**src/rtl/hd44780_xfer_sender_pkg.sv**
```systemverilog
// Shared types and 12 MHz default timings for the HD44780 transfer sender.
// CMD_CLEAR, CMD_HOME and 8'h03 all need the long execution wait.
package hd44780_xfer_sender_pkg;

  typedef enum logic [2:0] {
    ST_IDLE,
    ST_SETUP,
    ST_EHIGH,
    ST_HOLD,
    ST_GAP,
    ST_EXEC
  } state_e;

  localparam logic [7:0] CMD_CLEAR = 8'h01;
  localparam logic [7:0] CMD_HOME  = 8'h02;

  localparam int DEF_TAS_CYC      = 1;
  localparam int DEF_PWEH_CYC     = 6;
  localparam int DEF_TAH_CYC      = 1;
  localparam int DEF_TGAP_CYC     = 4;
  localparam int DEF_EXEC_CMD_CYC = 480;
  localparam int DEF_EXEC_CLR_CYC = 19680;

  function automatic logic needs_long_exec(input logic rs, input logic [7:0] data);
    return !rs && (data == CMD_CLEAR || data == CMD_HOME || data == 8'h03);
  endfunction

endpackage

```
**src/rtl/hd44780_xfer_sender_if.sv**
```systemverilog
// Request handshake from the LCD sequencer plus the RS/E/DB pin outputs.
interface hd44780_xfer_sender_if #(
  parameter int BUS_WIDTH = 4
);
  logic                 STB_I;
  logic                 i_rs;
  logic [7:0]           i_data;
  logic                 i_nyb_only;
  logic                 o_busy;
  logic                 o_done;
  logic [BUS_WIDTH-1:0] o_lcd_data;
  logic                 o_rs;
  logic                 o_e;

  modport master (
    output STB_I, i_rs, i_data, i_nyb_only,
    input  o_busy, o_done, o_lcd_data, o_rs, o_e
  );

  modport slave (
    input  STB_I, i_rs, i_data, i_nyb_only,
    output o_busy, o_done, o_lcd_data, o_rs, o_e
  );
endinterface

```
**src/rtl/hd44780_xfer_sender_delay_counter.sv**
```systemverilog
// Down-counter shared by all sender states: load on state entry, count to zero, hold there.
module hd44780_xfer_sender_delay_counter #(
  parameter int CNT_W = 16
) (
  input  logic             CLK_I,
  input  logic             RST_I,
  input  logic             load_i,
  input  logic [CNT_W-1:0] value_i,
  input  logic             dec_i,
  output logic             zero_o
);

  logic [CNT_W-1:0] cnt_q;

  always_ff @(posedge CLK_I or negedge RST_I) begin
    if (!RST_I) begin
      cnt_q <= '0;
    end else if (load_i) begin
      cnt_q <= value_i;
    end else if (dec_i && cnt_q != '0) begin
      cnt_q <= cnt_q - CNT_W'(1);
    end
  end

  assign zero_o = (cnt_q == '0);

endmodule

```
**src/rtl/hd44780_xfer_sender.sv**
```systemverilog
// Drives one HD44780 transfer (4-bit byte, 4-bit nybble or 8-bit byte), then waits out the exec time.
// IDLE: wait for STB edge | SETUP: RS/DB valid, E low | EHIGH: E high | HOLD: E low, DB held | GAP: inter-nybble idle | EXEC: LCD busy
module hd44780_xfer_sender
  import hd44780_xfer_sender_pkg::*;
#(
  parameter int BUS_WIDTH    = 4,
  parameter int TAS_CYC      = DEF_TAS_CYC,
  parameter int PWEH_CYC     = DEF_PWEH_CYC,
  parameter int TAH_CYC      = DEF_TAH_CYC,
  parameter int TGAP_CYC     = DEF_TGAP_CYC,
  parameter int EXEC_CMD_CYC = DEF_EXEC_CMD_CYC,
  parameter int EXEC_CLR_CYC = DEF_EXEC_CLR_CYC,
  parameter int CNT_W        = 16
) (
  input  logic                 CLK_I,
  input  logic                 RST_I,
  hd44780_xfer_sender_if.slave bus
);

  if (BUS_WIDTH != 4 && BUS_WIDTH != 8) begin : g_bad_width
    $error("hd44780_xfer_sender: BUS_WIDTH must be 4 or 8");
  end

  localparam logic [CNT_W-1:0] LD_TAS  = CNT_W'(TAS_CYC - 1);
  localparam logic [CNT_W-1:0] LD_PWEH = CNT_W'(PWEH_CYC - 1);
  localparam logic [CNT_W-1:0] LD_TAH  = CNT_W'(TAH_CYC - 1);
  localparam logic [CNT_W-1:0] LD_GAP  = CNT_W'((TGAP_CYC > 0) ? TGAP_CYC - 1 : 0);
  localparam logic [CNT_W-1:0] LD_CMD  = CNT_W'(EXEC_CMD_CYC - 1);
  localparam logic [CNT_W-1:0] LD_CLR  = CNT_W'(EXEC_CLR_CYC - 1);

  state_e               state_q, state_d;
  logic                 arm_q, stb_q;
  logic [7:0]           data_q, data_d;
  logic                 nyb_q, nyb_d, low_q, low_d, clr_q, clr_d;
  logic [BUS_WIDTH-1:0] db_q, db_d;
  logic                 rs_q, rs_d, e_q, e_d, busy_q, busy_d, done_q, done_d;
  logic                 cnt_ld, cnt_zero, accept;
  logic [CNT_W-1:0]     cnt_ld_val;

  // 4-bit bus: high nybble first, then low; 8-bit bus: whole byte.
  function automatic logic [BUS_WIDTH-1:0] pick_db(input logic [7:0] d, input logic low);
    return BUS_WIDTH'(d >> ((BUS_WIDTH == 4 && !low) ? 4 : 0));
  endfunction

  // arm_q keeps a strobe already high at reset release from counting as an edge.
  assign accept = arm_q && bus.STB_I && !stb_q && (state_q == ST_IDLE);

  always_comb begin
    state_d    = state_q;
    data_d     = data_q;
    nyb_d      = nyb_q;
    low_d      = low_q;
    clr_d      = clr_q;
    db_d       = db_q;
    rs_d       = rs_q;
    busy_d     = busy_q;
    done_d     = 1'b0;
    cnt_ld     = 1'b0;
    cnt_ld_val = '0;
    unique case (state_q)
      ST_IDLE: begin
        if (accept) begin
          data_d     = bus.i_data;
          nyb_d      = (BUS_WIDTH == 4) && bus.i_nyb_only;
          low_d      = 1'b0;
          clr_d      = needs_long_exec(bus.i_rs, bus.i_data);
          db_d       = pick_db(bus.i_data, 1'b0);
          rs_d       = bus.i_rs;
          busy_d     = 1'b1;
          state_d    = ST_SETUP;
          cnt_ld     = 1'b1;
          cnt_ld_val = LD_TAS;
        end
      end
      ST_SETUP: begin
        if (cnt_zero) begin
          state_d    = ST_EHIGH;
          cnt_ld     = 1'b1;
          cnt_ld_val = LD_PWEH;
        end
      end
      ST_EHIGH: begin
        if (cnt_zero) begin
          state_d    = ST_HOLD;
          cnt_ld     = 1'b1;
          cnt_ld_val = LD_TAH;
        end
      end
      ST_HOLD: begin
        if (cnt_zero) begin
          cnt_ld = 1'b1;
          if (BUS_WIDTH == 4 && !nyb_q && !low_q) begin
            low_d = 1'b1;
            if (TGAP_CYC == 0) begin
              state_d    = ST_SETUP;
              db_d       = pick_db(data_q, 1'b1);
              cnt_ld_val = LD_TAS;
            end else begin
              state_d    = ST_GAP;
              cnt_ld_val = LD_GAP;
            end
          end else begin
            state_d    = ST_EXEC;
            cnt_ld_val = clr_q ? LD_CLR : LD_CMD;
          end
        end
      end
      ST_GAP: begin
        if (cnt_zero) begin
          state_d    = ST_SETUP;
          db_d       = pick_db(data_q, 1'b1);
          cnt_ld     = 1'b1;
          cnt_ld_val = LD_TAS;
        end
      end
      ST_EXEC: begin
        if (cnt_zero) begin
          state_d = ST_IDLE;
          busy_d  = 1'b0;
          done_d  = 1'b1;
        end
      end
      default: state_d = ST_IDLE;
    endcase
  end

  assign e_d = (state_d == ST_EHIGH);

  always_ff @(posedge CLK_I or negedge RST_I) begin
    if (!RST_I) begin
      state_q <= ST_IDLE;
      arm_q   <= 1'b0;
      stb_q   <= 1'b0;
      data_q  <= '0;
      nyb_q   <= 1'b0;
      low_q   <= 1'b0;
      clr_q   <= 1'b0;
      db_q    <= '0;
      rs_q    <= 1'b0;
      e_q     <= 1'b0;
      busy_q  <= 1'b0;
      done_q  <= 1'b0;
    end else begin
      state_q <= state_d;
      arm_q   <= 1'b1;
      stb_q   <= bus.STB_I;
      data_q  <= data_d;
      nyb_q   <= nyb_d;
      low_q   <= low_d;
      clr_q   <= clr_d;
      db_q    <= db_d;
      rs_q    <= rs_d;
      e_q     <= e_d;
      busy_q  <= busy_d;
      done_q  <= done_d;
    end
  end

  hd44780_xfer_sender_delay_counter #(
    .CNT_W(CNT_W)
  ) u_delay (
    .CLK_I  (CLK_I),
    .RST_I  (RST_I),
    .load_i (cnt_ld),
    .value_i(cnt_ld_val),
    .dec_i  (state_q != ST_IDLE),
    .zero_o (cnt_zero)
  );

  assign bus.o_busy     = busy_q;
  assign bus.o_done     = done_q;
  assign bus.o_lcd_data = db_q;
  assign bus.o_rs       = rs_q;
  assign bus.o_e        = e_q;

endmodule

```
**src/flat_wrapper.sv**
```systemverilog
// flat-port wrapper written by rule: the top's interface ports become plain ports
module hd44780_xfer_sender_flat import hd44780_xfer_sender_pkg::*;
#(
  parameter int BUS_WIDTH    = 4,
  parameter int TAS_CYC      = DEF_TAS_CYC,
  parameter int PWEH_CYC     = DEF_PWEH_CYC,
  parameter int TAH_CYC      = DEF_TAH_CYC,
  parameter int TGAP_CYC     = DEF_TGAP_CYC,
  parameter int EXEC_CMD_CYC = DEF_EXEC_CMD_CYC,
  parameter int EXEC_CLR_CYC = DEF_EXEC_CLR_CYC,
  parameter int CNT_W        = 16
)
  (CLK_I, RST_I, bus_STB_I, bus_i_rs, bus_i_data, bus_i_nyb_only, bus_o_busy, bus_o_done, bus_o_lcd_data, bus_o_rs, bus_o_e);
  hd44780_xfer_sender_if #(.BUS_WIDTH(BUS_WIDTH)) bus_i ();
  input  logic CLK_I;
  input  logic RST_I;
  input wire logic [$bits(bus_i.STB_I)-1:0] bus_STB_I;
  input wire logic [$bits(bus_i.i_rs)-1:0] bus_i_rs;
  input wire logic [$bits(bus_i.i_data)-1:0] bus_i_data;
  input wire logic [$bits(bus_i.i_nyb_only)-1:0] bus_i_nyb_only;
  output wire logic [$bits(bus_i.o_busy)-1:0] bus_o_busy;
  output wire logic [$bits(bus_i.o_done)-1:0] bus_o_done;
  output wire logic [$bits(bus_i.o_lcd_data)-1:0] bus_o_lcd_data;
  output wire logic [$bits(bus_i.o_rs)-1:0] bus_o_rs;
  output wire logic [$bits(bus_i.o_e)-1:0] bus_o_e;
  assign bus_i.STB_I = bus_STB_I;
  assign bus_i.i_rs = bus_i_rs;
  assign bus_i.i_data = bus_i_data;
  assign bus_i.i_nyb_only = bus_i_nyb_only;
  assign bus_o_busy = bus_i.o_busy;
  assign bus_o_done = bus_i.o_done;
  assign bus_o_lcd_data = bus_i.o_lcd_data;
  assign bus_o_rs = bus_i.o_rs;
  assign bus_o_e = bus_i.o_e;
  hd44780_xfer_sender #(.BUS_WIDTH(BUS_WIDTH), .TAS_CYC(TAS_CYC), .PWEH_CYC(PWEH_CYC), .TAH_CYC(TAH_CYC), .TGAP_CYC(TGAP_CYC), .EXEC_CMD_CYC(EXEC_CMD_CYC), .EXEC_CLR_CYC(EXEC_CLR_CYC), .CNT_W(CNT_W)) u_core (.CLK_I(CLK_I), .RST_I(RST_I), .bus(bus_i));
endmodule
```
**config.mk**
```make
export PLATFORM = ihp-sg13g2
export DESIGN_NAME = hd44780_xfer_sender_flat
export DESIGN_NICKNAME = d
export VERILOG_FILES = /design/src/rtl/hd44780_xfer_sender_pkg.sv /design/src/rtl/hd44780_xfer_sender_if.sv /design/src/rtl/hd44780_xfer_sender_delay_counter.sv /design/src/rtl/hd44780_xfer_sender.sv /design/src/flat_wrapper.sv
export SDC_FILE = /design/constraint.sdc
export NUM_CORES = 1
export LEC_CHECK = 0
export ABC_CLOCK_PERIOD_IN_PS = 1500
export BUFFER_PORTS_ARGS = -buffer_cell sg13g2_buf_2
export CAP_MARGIN = 20
export CORE_ASPECT_RATIO = 0.8
export CORE_MARGIN = 35
export CORE_UTILIZATION = 58
export CTS_CLUSTER_DIAMETER = 30
export DETAILED_ROUTE_END_ITERATION = 6
export GPL_TIMING_DRIVEN = 0
export PLACE_DENSITY_LB_ADDON = 0.15
export RECOVER_POWER = 25
export SYNTH_ARGS = -nofsm -noshare
export SYNTH_HDL_FRONTEND = slang
export SYNTH_SLANG_ARGS = --single-unit
```
**constraint.sdc**
```tcl
create_clock -name CLK_I -period 1.5 [get_ports CLK_I]
set_input_delay 0.3 -clock CLK_I [delete_from_list [all_inputs] [get_ports CLK_I]]
set_output_delay 0.3 -clock CLK_I [all_outputs]
set_load 0.01 [all_outputs]
```
[Word level (Yosys, flattened, before mapping)]
Index checks and enable logic that the tools add are counted.
Widths: inputs -> output; s select.
Storage, ports and cells
  bits in registers: 36
  output and inout bits: 8
Cells by class
  add/subtract/negate cells: 1
  equal/unequal tests: 14
  muxes and demuxes: 29
  reduce and logical (&&, ||, !) cells: 25
Operators with widths (count)
  $mux 16: 4
  $pmux 16 s2: 1
  $mux 3: 7
  $pmux 3 s6: 1
  $eq 8x2->1 const B: 2
  $logic_not 16->1: 1
  $reduce_bool 16->1: 1
  $sub 16x1->16 const B: 1
  $mux 15: 1
  $ne 2x1->1 const B: 5
  $eq 3x2->1 const B: 3
  $mux 1: 9
  $eq 8x1->1 const B: 1
  $mux 4: 2
  $pmux 4 s2: 1
  $reduce_bool 2->1: 4
  $eq 3x3->1 const B: 2
  $logic_and 1x1->1: 6
  $pmux 1 s2: 3
  $reduce_and 3->1: 2
  $logic_not 1->1: 4
  $reduce_and 4->1: 1
  $reduce_or 4->1: 1
  $eq 3x1->1 const B: 1
  other kinds (4): 5

[Logic depth before layout (Yosys ltp)]
Gate-level depths: netlist of the first run.
  word-level depth: 6
  depth in mapped cells: 7
  depth with buffers taken out: 5

[Cells and area by module]
Synthesis of the first run repeated with hierarchy kept, for this count alone.
Unflattened totals
  cells, all modules: 218
  area total of the unflattened synthesis: 3572.3 µm²
By module, submodules not included
  hd44780_xfer_sender_delay_counter: instances 1, cells an instance 124, area each 1830.5 µm², seq. area each 783.8 µm²
  hd44780_xfer_sender: instances 1, cells an instance 94, area each 1741.8 µm², seq. area each 979.8 µm²

[Least setup slack after synthesis of the first run]
OpenSTA, ideal clock, no wires.
  kind: reg2reg
  start point: reg u_core.u_delay.cnt_q[0]
  end point: reg u_core.db_q[0] (netlist: u_core.bus.o_lcd_data[0])
  arrival: 1.040 ns
  setup slack: 0.322 ns
  cell stages (with the launch flop): 7
  period minus slack after synthesis: 1.178 ns
  path through: dfrbpq_1 nor4_2 and2_1 buf_8 and4_1 nor2_1 a221oi_1
Between the ends
  longest elaborated chain between the ends: 3
RTL lines
  start: declaration: line hd44780_xfer_sender_delay_counter.sv:13  | logic [CNT_W-1:0] cnt_q;
  start signal: assignment: line hd44780_xfer_sender_delay_counter.sv:19  | cnt_q <= value_i;
  start signal: assignment: line hd44780_xfer_sender_delay_counter.sv:21  | cnt_q <= cnt_q - CNT_W'(1);
  $logic_not 16->1: line hd44780_xfer_sender_delay_counter.sv:25  | assign zero_o = (cnt_q == '0);
  $ne 2x1->1 (no line)
  $reduce_and 3->1 (no line)
  end signal: assignment: line hd44780_xfer_sender.sv:138  | db_q <= '0;
  end signal: assignment: line hd44780_xfer_sender.sv:151  | db_q <= db_d;
  end: declaration: line hd44780_xfer_sender.sv:35  | logic [BUS_WIDTH-1:0] db_q, db_d;
Every way passes these cells.
A chain may end at the register's enable or synchronous reset.

[Worst setup path in the final report of the first run]
  start point: reg u_core.u_delay.cnt_q[0]
  end point: reg u_core.u_delay.cnt_q[14]
Between the ends
  longest elaborated chain between the ends: 4
  elaborated cells between the ends (all ways): 11
RTL lines
  parallel branches: the longest is 4 deep, another holds $sub 16x1->16
Several ways; the timed one is not identified. The select of a mux whose other input is x is not followed.

==> metrics.txt, run 1 <==
result of the run complete, no violations; Metal4 wirelength from detailed routing 162 um; CTS H-Tree Depth 3; Reg2Reg Launch Point u_core.u_delay.cnt_q[0]; Crit Path Max Fanout 7; ratio of cells with drive above 1 in the final layout 0.1240; CTS Root Buffer Type buf_4; final worst path period need 1.436 ns; commonest register cell after synthesis dfrbpq_1; final net count 269; Pins Over Slew Limit 0; setup TNS 0 ns; Mean Syn Cell Area 16.09 um^2; routed wirelength normalized by instance count 25.17 um; CTS tree done; number of antenna violations at the first check in global routing 0; endpoint of the worst-slack reg-to-reg timing path u_core.u_delay.cnt_q[14]; TritonCTS sink count 36; Net Count, Synth 224; most used standard cell by instance count after synthesis dfrbpq_1; Worst Clk Skew 0.005595 ns; number of maximum-capacitance violations 0; register bit total from synthesis 36; final worst setup slack 0.06420 ns; routed wire length on Metal3 2.711 mm; Setup Slack @ Placement -0.09958 ns; area delta synth->final 12.61%; number of inserted diodes 0; start point of the worst min-delay path bus_STB_I; count of port buffers added during placement 20; die extent in y 138.4 um; worst path required time 1.60 ns; Routability Congestion 0.4785; vias per cell 6.523; maximum number of pins on one net before global-route repair 9; Max stage delay cell, worst path nand3_1; total half-perimeter wirelength after legalization and detailed placement 5.073 mm; number of buffers created by CTS 9; series of cell instances along the critical path nor4_2, buf_1, nand3_1, or4_1, or3_1, nand3_1; 1st-iter DRT viols 59; worst min-delay path category in2reg; Core Rows 17; r2r setup slk 0.06 ns; clock tree buffer depth 2; overall via count from detail_route 1683; Die Wd 155.5 um; first drt pass iteration count 4; Setup crit start kind flip-flop; number of max-fanout violations in the final report 0; crit path DAT 1.54 ns; maximum frequency from static timing analysis 0.6965 GHz; worst reg-to-reg path cell count 6; Metal2 Routed Length 3.620 mm; largest area contributor in the synthesized netlist dfrbpq_1; CORE AREA 0.005490 mm^2; final setup vio count 0; Worst Hold End u_core.stb_q; part of the cycle the worst path needs 0.9572; total count of hold-check failures in the final report 0; most numerous cell types in the synthesized netlist dfrbpq_1, nor2_1, o21ai_1; vias in the first global route 1645; post-CTS clock slew at the launch and capture registers of the worst setup and hold paths 0.04 ns; tap cells 0; transition time of the tightest slew-check pin 0.3596 ns; most repeated library cell on the critical path nand3_1; static power due to leakage 0.1192 uW; Boundary Pins 21; RSZ-0062 raised after global routing false; global-route total usage across every layer 0.04205; Post-Route WL 6.494 mm; DRC violation count after routing 0; total congestion overflow 0; Synth top area share 0.5195; initial core utilization 0.6183; area of the mapped netlist 0.003395 mm^2; Relative slew margins 0.8566; latest clock arrival within the worst-skew pair 0.22 ns; cell depth of the worst min-delay path 1; Largest stage delay, worst path 0.29 ns; total of warnings raised by yosys 1; post-synthesis sequential area ratio 0.5195; dominant cells by area after synthesis dfrbpq_1, o21ai_1, nor2_1; wire length of the first global-routing pass 10.27 mm; Cells after Synth 211; ratio of total power to cell area 437.0 mW/mm^2; Worst Setup End Kind flip-flop; Netlist cell types 30; largest vdd supply drop 7.156 mV; ANT nets after route 0; critical path type reg2reg; die outline area 0.02153 mm^2
[cells by family (layout without fill, tap and decap cells)]
| kind of cell | count (synthesis) | after routing | synth area share |
|---|---|---|---|
| other | 1 | 1 | 0.002138 |
| xor gates and xnor gates | 3 | 3 | 0.01283 |
| muxes | 3 | 3 | 0.01603 |
| AOI/OAI and AO/OA | 48 | 48 | 0.1400 |
| buffers and inverters | 25 | 72 | 0.05078 |
| and+or+nand+nor | 95 | 95 | 0.2587 |
| DFF | 36 | 36 | 0.5195 |
[worst max-delay path by stage]
stage | from | to | slack (ns) | depth (start not counted)
2_1_floorplan | u_core.u_delay.cnt_q[0] | u_core.bus.o_lcd_data[0] | 0.32 | 6
3_5_place_dp | u_core.u_delay.cnt_q[0] | u_core.u_delay.cnt_q[10] | -0.1 | 7
5_1_grt | u_core.u_delay.cnt_q[6] | u_core.bus.o_lcd_data[1] | 0.008 | 5
4_1_cts | u_core.u_delay.cnt_q[0] | u_core.bus.o_lcd_data[1] | 0.03 | 7
6_report | u_core.u_delay.cnt_q[0] | u_core.u_delay.cnt_q[14] | 0.06 | 6
3_3_place_gp | u_core.u_delay.cnt_q[0] | u_core.u_delay.cnt_q[10] | 0.07 | 6
[layout by cell type (no fill, tap or decap), drive strengths merged, types with 4 or more instances in the layout]
master  netlist  routed
o21ai        21      21
and2          4       4
nor3          7       7
or4           4       4
inv          17      21
a21oi        18      18
or2           7       7
a221oi        5       5
nor4          8       8
nor2         23      23
nand3        14      14
buf           8      51
nand2        17      17
dfrbpq       36      36
[layer usage]
| metal | up-vias | GRT usage | share of wire |
|---|---|---|---|
| Metal1 | 856 | - | - |
| Metal2 | 784 | 0.1099 | 0.56 |
| Metal3 | 43 | 0.06285 | 0.42 |
| Metal4 | 0 | 0 | 0.025 |
| Metal5 | - | 0 | 0 |
[metrics by stage]
stage / util / total power (uW) / area, um^2 / hold WS (ns) / cells
finish: 0.6963 / 1671 / 3823 / 0.1806 / 258
global route: 0.6963 / 1722 / 3823 / 0.1542 / 258
CTS: 0.6963 / 1684 / 3823 / 0.1659 / 257
detailed placement: 0.6672 / 1243 / 3663 / 0.2811 / 243
global placement: 0.6514 / 1238 / 3576 / 0.2753 / 231
floorplan: - / 1215 / 3395 / 0.2626 / 211
[cell type report]
cell class	instances	area [um^2]
inverters	17	92.53
fillers	281	1667
clock inverters	4	21.77
flip-flops and latches	36	1764
tie cells	1	7.258
repair buffers	34	274.0
clock buffers	9	130.6
multi-input cells	149	1453
plain buffers	8	79.83
[flip-flops by register name, summed over array words and instances (netlist names)]
register,flops
u_core.bus.o_e,1
u_core.bus.o_busy,1
u_core.bus.o_lcd_data,4
u_core.data_q,4
u_core.arm_q,1
u_core.stb_q,1
u_core.bus.o_rs,1
u_core.state_q,3
u_core.u_delay.cnt_q,16
u_core.nyb_q,1
u_core.low_q,1
u_core.clr_q,1
u_core.bus.o_done,1
[worst max-delay path, delay by kind of cell, from the launching register on]
kind          cells  cell delay, ns
simple gates      5            0.92
buf+inv           1            0.17
flops             1            0.23
[power breakdown]
group	switching, uW	internal (uW)
sequential	0.448	1200
clock	213	227
combinational	18.2	10.7
[what timing repair did]
action,CTS,global route
pin swaps,2,2
resized for setup,0,2
setup endpoints to repair,9,7
setup buffers,1,1
endpoints found under the hold margin,0,0
hold buffers,0,0
No activity file was read; power rests on OpenSTA's default activity.
==> run 2, diff against run 1 <==
--- a/config.mk
+++ b/config.mk
@@ -14,6 +14,7 @@
 export CTS_CLUSTER_DIAMETER = 30
 export DETAILED_ROUTE_END_ITERATION = 6
 export GPL_TIMING_DRIVEN = 0
+export MAX_ROUTING_LAYER = Metal4
 export PLACE_DENSITY_LB_ADDON = 0.15
 export RECOVER_POWER = 25
 export SYNTH_ARGS = -nofsm -noshare
==> metrics.txt, run 2 (synthesis results as in run 1) <==
result of the run complete, no violations; Boundary Pins 21 (unchanged); number of inserted diodes 0 (unchanged); leading cell type in the layout, fill and taps excluded dfrbpq_1; CTS Root Buffer Type buf_4; total congestion overflow 0 (unchanged); routed wire length on Metal3 2.710 mm (about the same); Metal4 wirelength from detailed routing 191 um (+18%); largest register by flop count u_core.u_delay.cnt_q; static power due to leakage 0.1192 uW (about the same); Pins Over Slew Limit 0 (unchanged); worst path required time 1.60 ns (about the same); final setup vio count 0 (unchanged); total half-perimeter wirelength after legalization and detailed placement 5.073 mm (unchanged); Crit Path Max Fanout 7 (unchanged); ratio of total power to cell area 436.9 mW/mm^2 (about the same); final worst path period need 1.418 ns (-0.01750 ns); Worst Setup End Kind flip-flop; DRC violation count after routing 0 (unchanged); vias per cell 6.527 (about the same); hold buffers post-CTS 0 (unchanged); ratio of cells with drive above 1 in the final layout 0.1240 (unchanged); number of buffers created by CTS 9 (unchanged); Relative slew margins 0.8535 (-0.003069); worst hold margin 0.1807 ns (+0.0001370 ns); initial core utilization 0.6183 (unchanged); total count of hold-check failures in the final report 0 (unchanged); highest-count cells in the layout ignoring fill and taps dfrbpq_1, buf_1, nor2_1, inv_1, o21ai_1; ANT nets after route 0 (unchanged); Setup crit start kind flip-flop; final worst setup slack 0.08170 ns (+0.01750 ns); crit path DAT 1.52 ns (-0.02 ns); RSZ-0062 raised after global routing false; Metal2 Routed Length 3.600 mm (-0.55%); number of antenna violations at the first check in global routing 0 (unchanged); number of maximum-capacitance violations 0 (unchanged); final standard cell count with taps included and fillers excluded 258 (unchanged); vias in the first global route 1658 (+0.79%); final net count 269 (unchanged); Routability Congestion 0.5903 (+23%); fill count 281 (unchanged); first drt pass iteration count 4 (unchanged); 1st-iter DRT viols 102 (+73%); tap cells 0 (unchanged); Worst Clk Skew 0.005708 ns (+0.0001131 ns); largest vdd supply drop 7.168 mV (+0.17%); maximum frequency from static timing analysis 0.7051 GHz (+1.2%); Die Wd 155.5 um (unchanged); clock tree buffer depth 2 (unchanged); overall via count from detail_route 1684 (+0.059%); number of max-fanout violations in the final report 0 (unchanged); post-CTS clock slew at the launch and capture registers of the worst setup and hold paths 0.04 ns (about the same); CTS tree done; Post-Route WL 6.503 mm (+0.14%); TritonCTS sink count 36 (unchanged); die extent in y 138.4 um (unchanged); wire length of the first global-routing pass 10.32 mm (+0.42%); instance count after placement with tap cells included 243 (unchanged); die outline area 0.02153 mm^2 (unchanged); flip-flop count of the largest register, all copies and words added 16 (unchanged); area delta synth->final 12.61% (unchanged); maximum number of pins on one net before global-route repair 9 (unchanged); routed wirelength normalized by instance count 25.21 um (+0.14%); CORE AREA 0.005490 mm^2 (unchanged); Core Rows 17 (unchanged); Setup Slack @ Placement -0.09958 ns (unchanged); transition time of the tightest slew-check pin 0.3672 ns (+0.007694 ns); global-route total usage across every layer 0.05797 (+0.01592); count of port buffers added during placement 20 (unchanged); critical path type reg2reg; worst min-delay path category in2reg; latest clock arrival within the worst-skew pair 0.22 ns (about the same); part of the cycle the worst path needs 0.9455 (-0.01166); CTS H-Tree Depth 3 (unchanged)
[run 2: cell counts in the layout (fill, tap and decap cells not counted)]
No cell type changed its count.
[run 2: worst max-delay path, stage by stage (launching register included)]
cell,delay (ns)
dfrbpq_1,0.23
nor4_2,0.19
buf_1,0.17
nand3_1,0.28
or4_1,0.26
or3_1,0.14
nand3_1,0.05
[run 2: per-stage QoR]
| step | TNS [ns] | instance area (um^2) | power (uW) | utilization |
|---|---|---|---|---|
| finish | 0 | 3823 | 1670 | 0.6963 |
| floorplan | 0 | 3395 | 1215 | - |
| CTS | 0 | 3823 | 1684 | 0.6963 |
| global placement | 0 | 3576 | 1238 | 0.6514 |
| detailed placement | -0.5287 | 3663 | 1243 | 0.6672 |
| global route | 0 | 3823 | 1722 | 0.6963 |
[run 2: worst paths after layout]
kind | from | end | slack [ns] | cells past startpoint
worst min register to register | u_core.bus.o_busy | u_core.bus.o_busy | 0.29 | 2
worst max register to register | u_core.u_delay.cnt_q[0] | u_core.u_delay.cnt_q[14] | 0.08 | 6
worst min-delay path | bus_STB_I | u_core.stb_q | 0.18 | 1
min in group asynchronous | RST_I | u_core.u_delay.cnt_q[8] | 0.36 | 2
max in group asynchronous | RST_I | u_core.state_q[0] | 0.58 | 4
worst max-delay path | u_core.u_delay.cnt_q[0] | u_core.u_delay.cnt_q[14] | 0.08 | 6
[run 2: where the power goes]
group	switching (uW)	internal (uW)
Sequential	0.453	1200
Clock	213	227
Combinational	18.3	10.7
[run 2: layer usage]
layer / vias up / track usage / share of wire
Metal4: 0 / 0 / 0.029
Metal1: 859 / - / -
Metal5: - / - / 0
Metal3: 46 / 0.06301 / 0.42
Metal2: 779 / 0.1097 / 0.55
[run 2: cell type report]
class | count | area, um^2 | area share
Buffer | 8 | 79.83 | 0.02088
Clock buffer | 9 | 130.6 | 0.03417
Clock inverter | 4 | 21.77 | 0.005695
Inverter | 17 | 92.53 | 0.02421
Multi-Input combinational cell | 149 | 1453 | 0.3802
Sequential cell | 36 | 1764 | 0.4613
Tie cell | 1 | 7.258 | 0.001898
Timing Repair Buffer | 34 | 274.0 | 0.07167
[run 2: timing repair]
item                       CTS  global route
setup endpoints to repair    9             7
pin swaps                    2             3
resized for setup            0             2
setup buffers                1             1
==> run 3, diff against run 2 <==
--- a/config.mk
+++ b/config.mk
@@ -5,12 +5,12 @@
 export SDC_FILE = /design/constraint.sdc
 export NUM_CORES = 1
 export LEC_CHECK = 0
-export ABC_CLOCK_PERIOD_IN_PS = 1500
+export ABC_CLOCK_PERIOD_IN_PS = 1200
 export BUFFER_PORTS_ARGS = -buffer_cell sg13g2_buf_2
 export CAP_MARGIN = 20
 export CORE_ASPECT_RATIO = 0.8
 export CORE_MARGIN = 35
-export CORE_UTILIZATION = 58
+export CORE_UTILIZATION = 52
 export CTS_CLUSTER_DIAMETER = 30
 export DETAILED_ROUTE_END_ITERATION = 6
 export GPL_TIMING_DRIVEN = 0
==> constraint.sdc (replaced) <==
create_clock -name CLK_I -period 1.2 [get_ports CLK_I]
set_input_delay 0.24 -clock CLK_I [delete_from_list [all_inputs] [get_ports CLK_I]]
set_output_delay 0.24 -clock CLK_I [all_outputs]
set_load 0.01 [all_outputs]
==> metrics.txt, run 3 (synthesis results as in run 1) <==
result of the run finished with violations; violated checks setup timing; switching share of total power 0.1455 (+0.006798); highest-count cells in the layout ignoring fill and taps buf_1, buf_2, dfrbpq_1, inv_1, o21ai_1; most repeated library cell on the critical path a21oi_1; CTS Root Buffer Type buf_4; worst hold margin 0.1083 ns (-0.07237 ns); DRC violation count after routing 0 (unchanged); maximum frequency from static timing analysis 0.8282 GHz (+17%); Worst Clk Skew 0.005828 ns (+0.0001201 ns); design area 0.004249 mm^2 (+11%); transition time of the tightest slew-check pin 0.2368 ns (-0.1304 ns); Sw Pwr 306.7 uW (+32%); part of the power in combinational logic 0.017 (about the same); post-CTS clock slew at the launch and capture registers of the worst setup and hold paths 0.04 ns (about the same); setup TNS -0.007394 ns (-0.007394 ns); vias in the first global route 1810 (+9.2%); Setup crit start kind flip-flop; final worst setup slack -0.007394 ns (-0.08909 ns); largest register by flop count u_core.u_delay.cnt_q; wire length of the first global-routing pass 10.97 mm (+6.3%); Die Wd 160.3 um (+3.1%); vias per cell 6.211 (-4.8%); final standard cell count with taps included and fillers excluded 289 (+12%); maximum number of pins on one net before global-route repair 9 (unchanged); worst path required time 1.30 ns (-0.30 ns); critical path type reg2reg; Clk pwr share 0.269 (+0.005); 1st-iter DRT viols 82 (-20%); RSZ-0062 raised after global routing true; part of the cycle the worst path needs 1.006 (+0.06063); first drt pass iteration count 4 (unchanged); Metal4 wirelength from detailed routing 233 um (+22%); final net count 300 (+12%); latest clock arrival within the worst-skew pair 0.23 ns (about the same); area delta synth->final 25.17%; Flop pwr share 0.714 (-0.005); worst min-delay path category in2reg; total half-perimeter wirelength after legalization and detailed placement 5.017 mm (-1.1%); flip-flop count of the largest register, all copies and words added 16 (unchanged); final worst path period need 1.207 ns (-0.2109 ns); worst reg-to-reg path cell count 6 (unchanged); CORE AREA 0.006140 mm^2 (+12%); final setup vio count 1 (+1); count of port buffers added during placement 20 (unchanged); number of antenna violations at the first check in global routing 0 (unchanged); ratio of total power to cell area 496.1 mW/mm^2 (+14%); Worst Setup End Kind flip-flop; die outline area 0.02281 mm^2 (+5.9%); global-route total usage across every layer 0.05776 (-0.0002107); number of buffers created by CTS 9 (unchanged); Routability Congestion 0.5748 (-2.6%); number of max-fanout violations in the final report 0 (unchanged); instance count after placement with tap cells included 242 (-0.41%); CTS H-Tree Depth 3 (unchanged); Pins Over Slew Limit 0 (unchanged); tap cells 0 (unchanged); Metal2 Routed Length 4.050 mm (+13%); Relative slew margins 0.9056 (+0.05202); crit path DAT 1.31 ns (-0.21 ns); die extent in y 142.3 um (+2.8%); total count of hold-check failures in the final report 0 (unchanged); clock tree buffer depth 2 (unchanged); Post-Route WL 7.238 mm (+11%); routed wirelength normalized by instance count 25.04 um (-0.64%); total congestion overflow 0 (unchanged); static power due to leakage 0.1454 uW (+22%); Crit Path Max Fanout 5 (-2); number of inserted diodes 0 (unchanged); largest vdd supply drop 3.826 mV (-47%); Core Rows 18 (+1); Largest stage delay, worst path 0.25 ns (-0.03 ns); placed cell area 0.003656 mm^2 (-0.20%); ratio of cells with drive above 1 in the final layout 0.2734 (+0.1493); ANT nets after route 0 (unchanged); Boundary Pins 21 (unchanged); CTS tree done; series of cell instances along the critical path or4_1, buf_2, nor4_2, a21oi_2, a21oi_1, a21oi_1; initial core utilization 0.5529 (-0.06541); total power consumption of the routed design 2108 uW (+26%); internal power 1801 uW (+25%); overall via count from detail_route 1795 (+6.6%); number of maximum-capacitance violations 0 (unchanged); Max stage delay cell, worst path or4_1; routed wire length on Metal3 2.953 mm (+9.0%); cell depth of the worst min-delay path 1 (unchanged); leading cell type in the layout, fill and taps excluded buf_1; TritonCTS sink count 36 (unchanged)
run 3: cell types whose count changed in the layout (fill, tap and decap cells not counted), moves of 6 or more:
cell      before  now
nor2_2         0    6
dfrbpq_2       0   11
nor2_1        23   17
dfrbpq_1      36   25
buf_1         23   35
buf_2         18   30
run 3: critical path: cells and delay by family (launching register included):
kind / cells / cell delay, ns
AND/OR/NAND/NOR: 2 / 0.48
flip-flops: 1 / 0.21
AO/OA/AOI/OAI: 3 / 0.28
buffers and inverters: 1 / 0.11
run 3: routing by layer:
layer,up-vias,share of wire,global-route usage
Metal1,919,-,-
Metal2,819,0.56,0.1053
Metal3,57,0.41,0.06565
Metal4,0,0.032,0
Metal5,-,0,-
run 3: what timing repair did:
| item | in CTS | in global routing |
|---|---|---|
| gates cloned | 0 | 0 |
| setup buffers | 15 | 21 |
| hold buffers | 0 | 0 |
| pin swaps | 11 | 17 |
| resized for setup | 21 | 28 |
| setup endpoints to repair | 31 | 27 |
run 3: power groups by stage:
| stage | logic (uW) | clock network, uW | registers [uW] |
|---|---|---|---|
| 2_1_floorplan | 1.69 | 0 | 1520 |
| 5_1_grt | 38.4 | 625 | 1500 |
| 3_5_place_dp | 35.7 | 0 | 1520 |
| 3_3_place_gp | 30.8 | 0 | 1520 |
| 4_1_cts | 36.0 | 575 | 1500 |
| 6_report | 35.7 | 568 | 1500 |
run 3: per-stage QoR:
stage,setup slack (ns),util
after global placement,-0.2447,0.5824
after floorplan,0.02204,-
final,-0.007394,0.6921
after CTS,0.001171,0.6540
after detailed placement,-0.4593,0.5954
after global routing,-0.05021,0.6921
run 3: final cells by class:
type	count	area (um^2)
clock inverter	4	21.77
timing repair buffer	66	604.2
multi-input combinational	149	1544
buffer	7	65.32
inverter	17	92.53
tie	1	7.258
fill	285	1891
clock buffer	9	130.6
sequential	36	1784
run 3: path summary, 6_finish.rpt:
check,start,endpoint,slack [ns]
worst max-delay path,u_core.u_delay.cnt_q[14],u_core.u_delay.cnt_q[1],-0.007
worst min-delay path,bus_STB_I,u_core.stb_q,0.11
worst max register to register,u_core.u_delay.cnt_q[14],u_core.u_delay.cnt_q[1],-0.007
worst min register to register,u_core.low_q,u_core.low_q,0.29
max in group asynchronous,RST_I,u_core.bus.o_lcd_data[1],0.23
min in group asynchronous,RST_I,u_core.u_delay.cnt_q[9],0.40
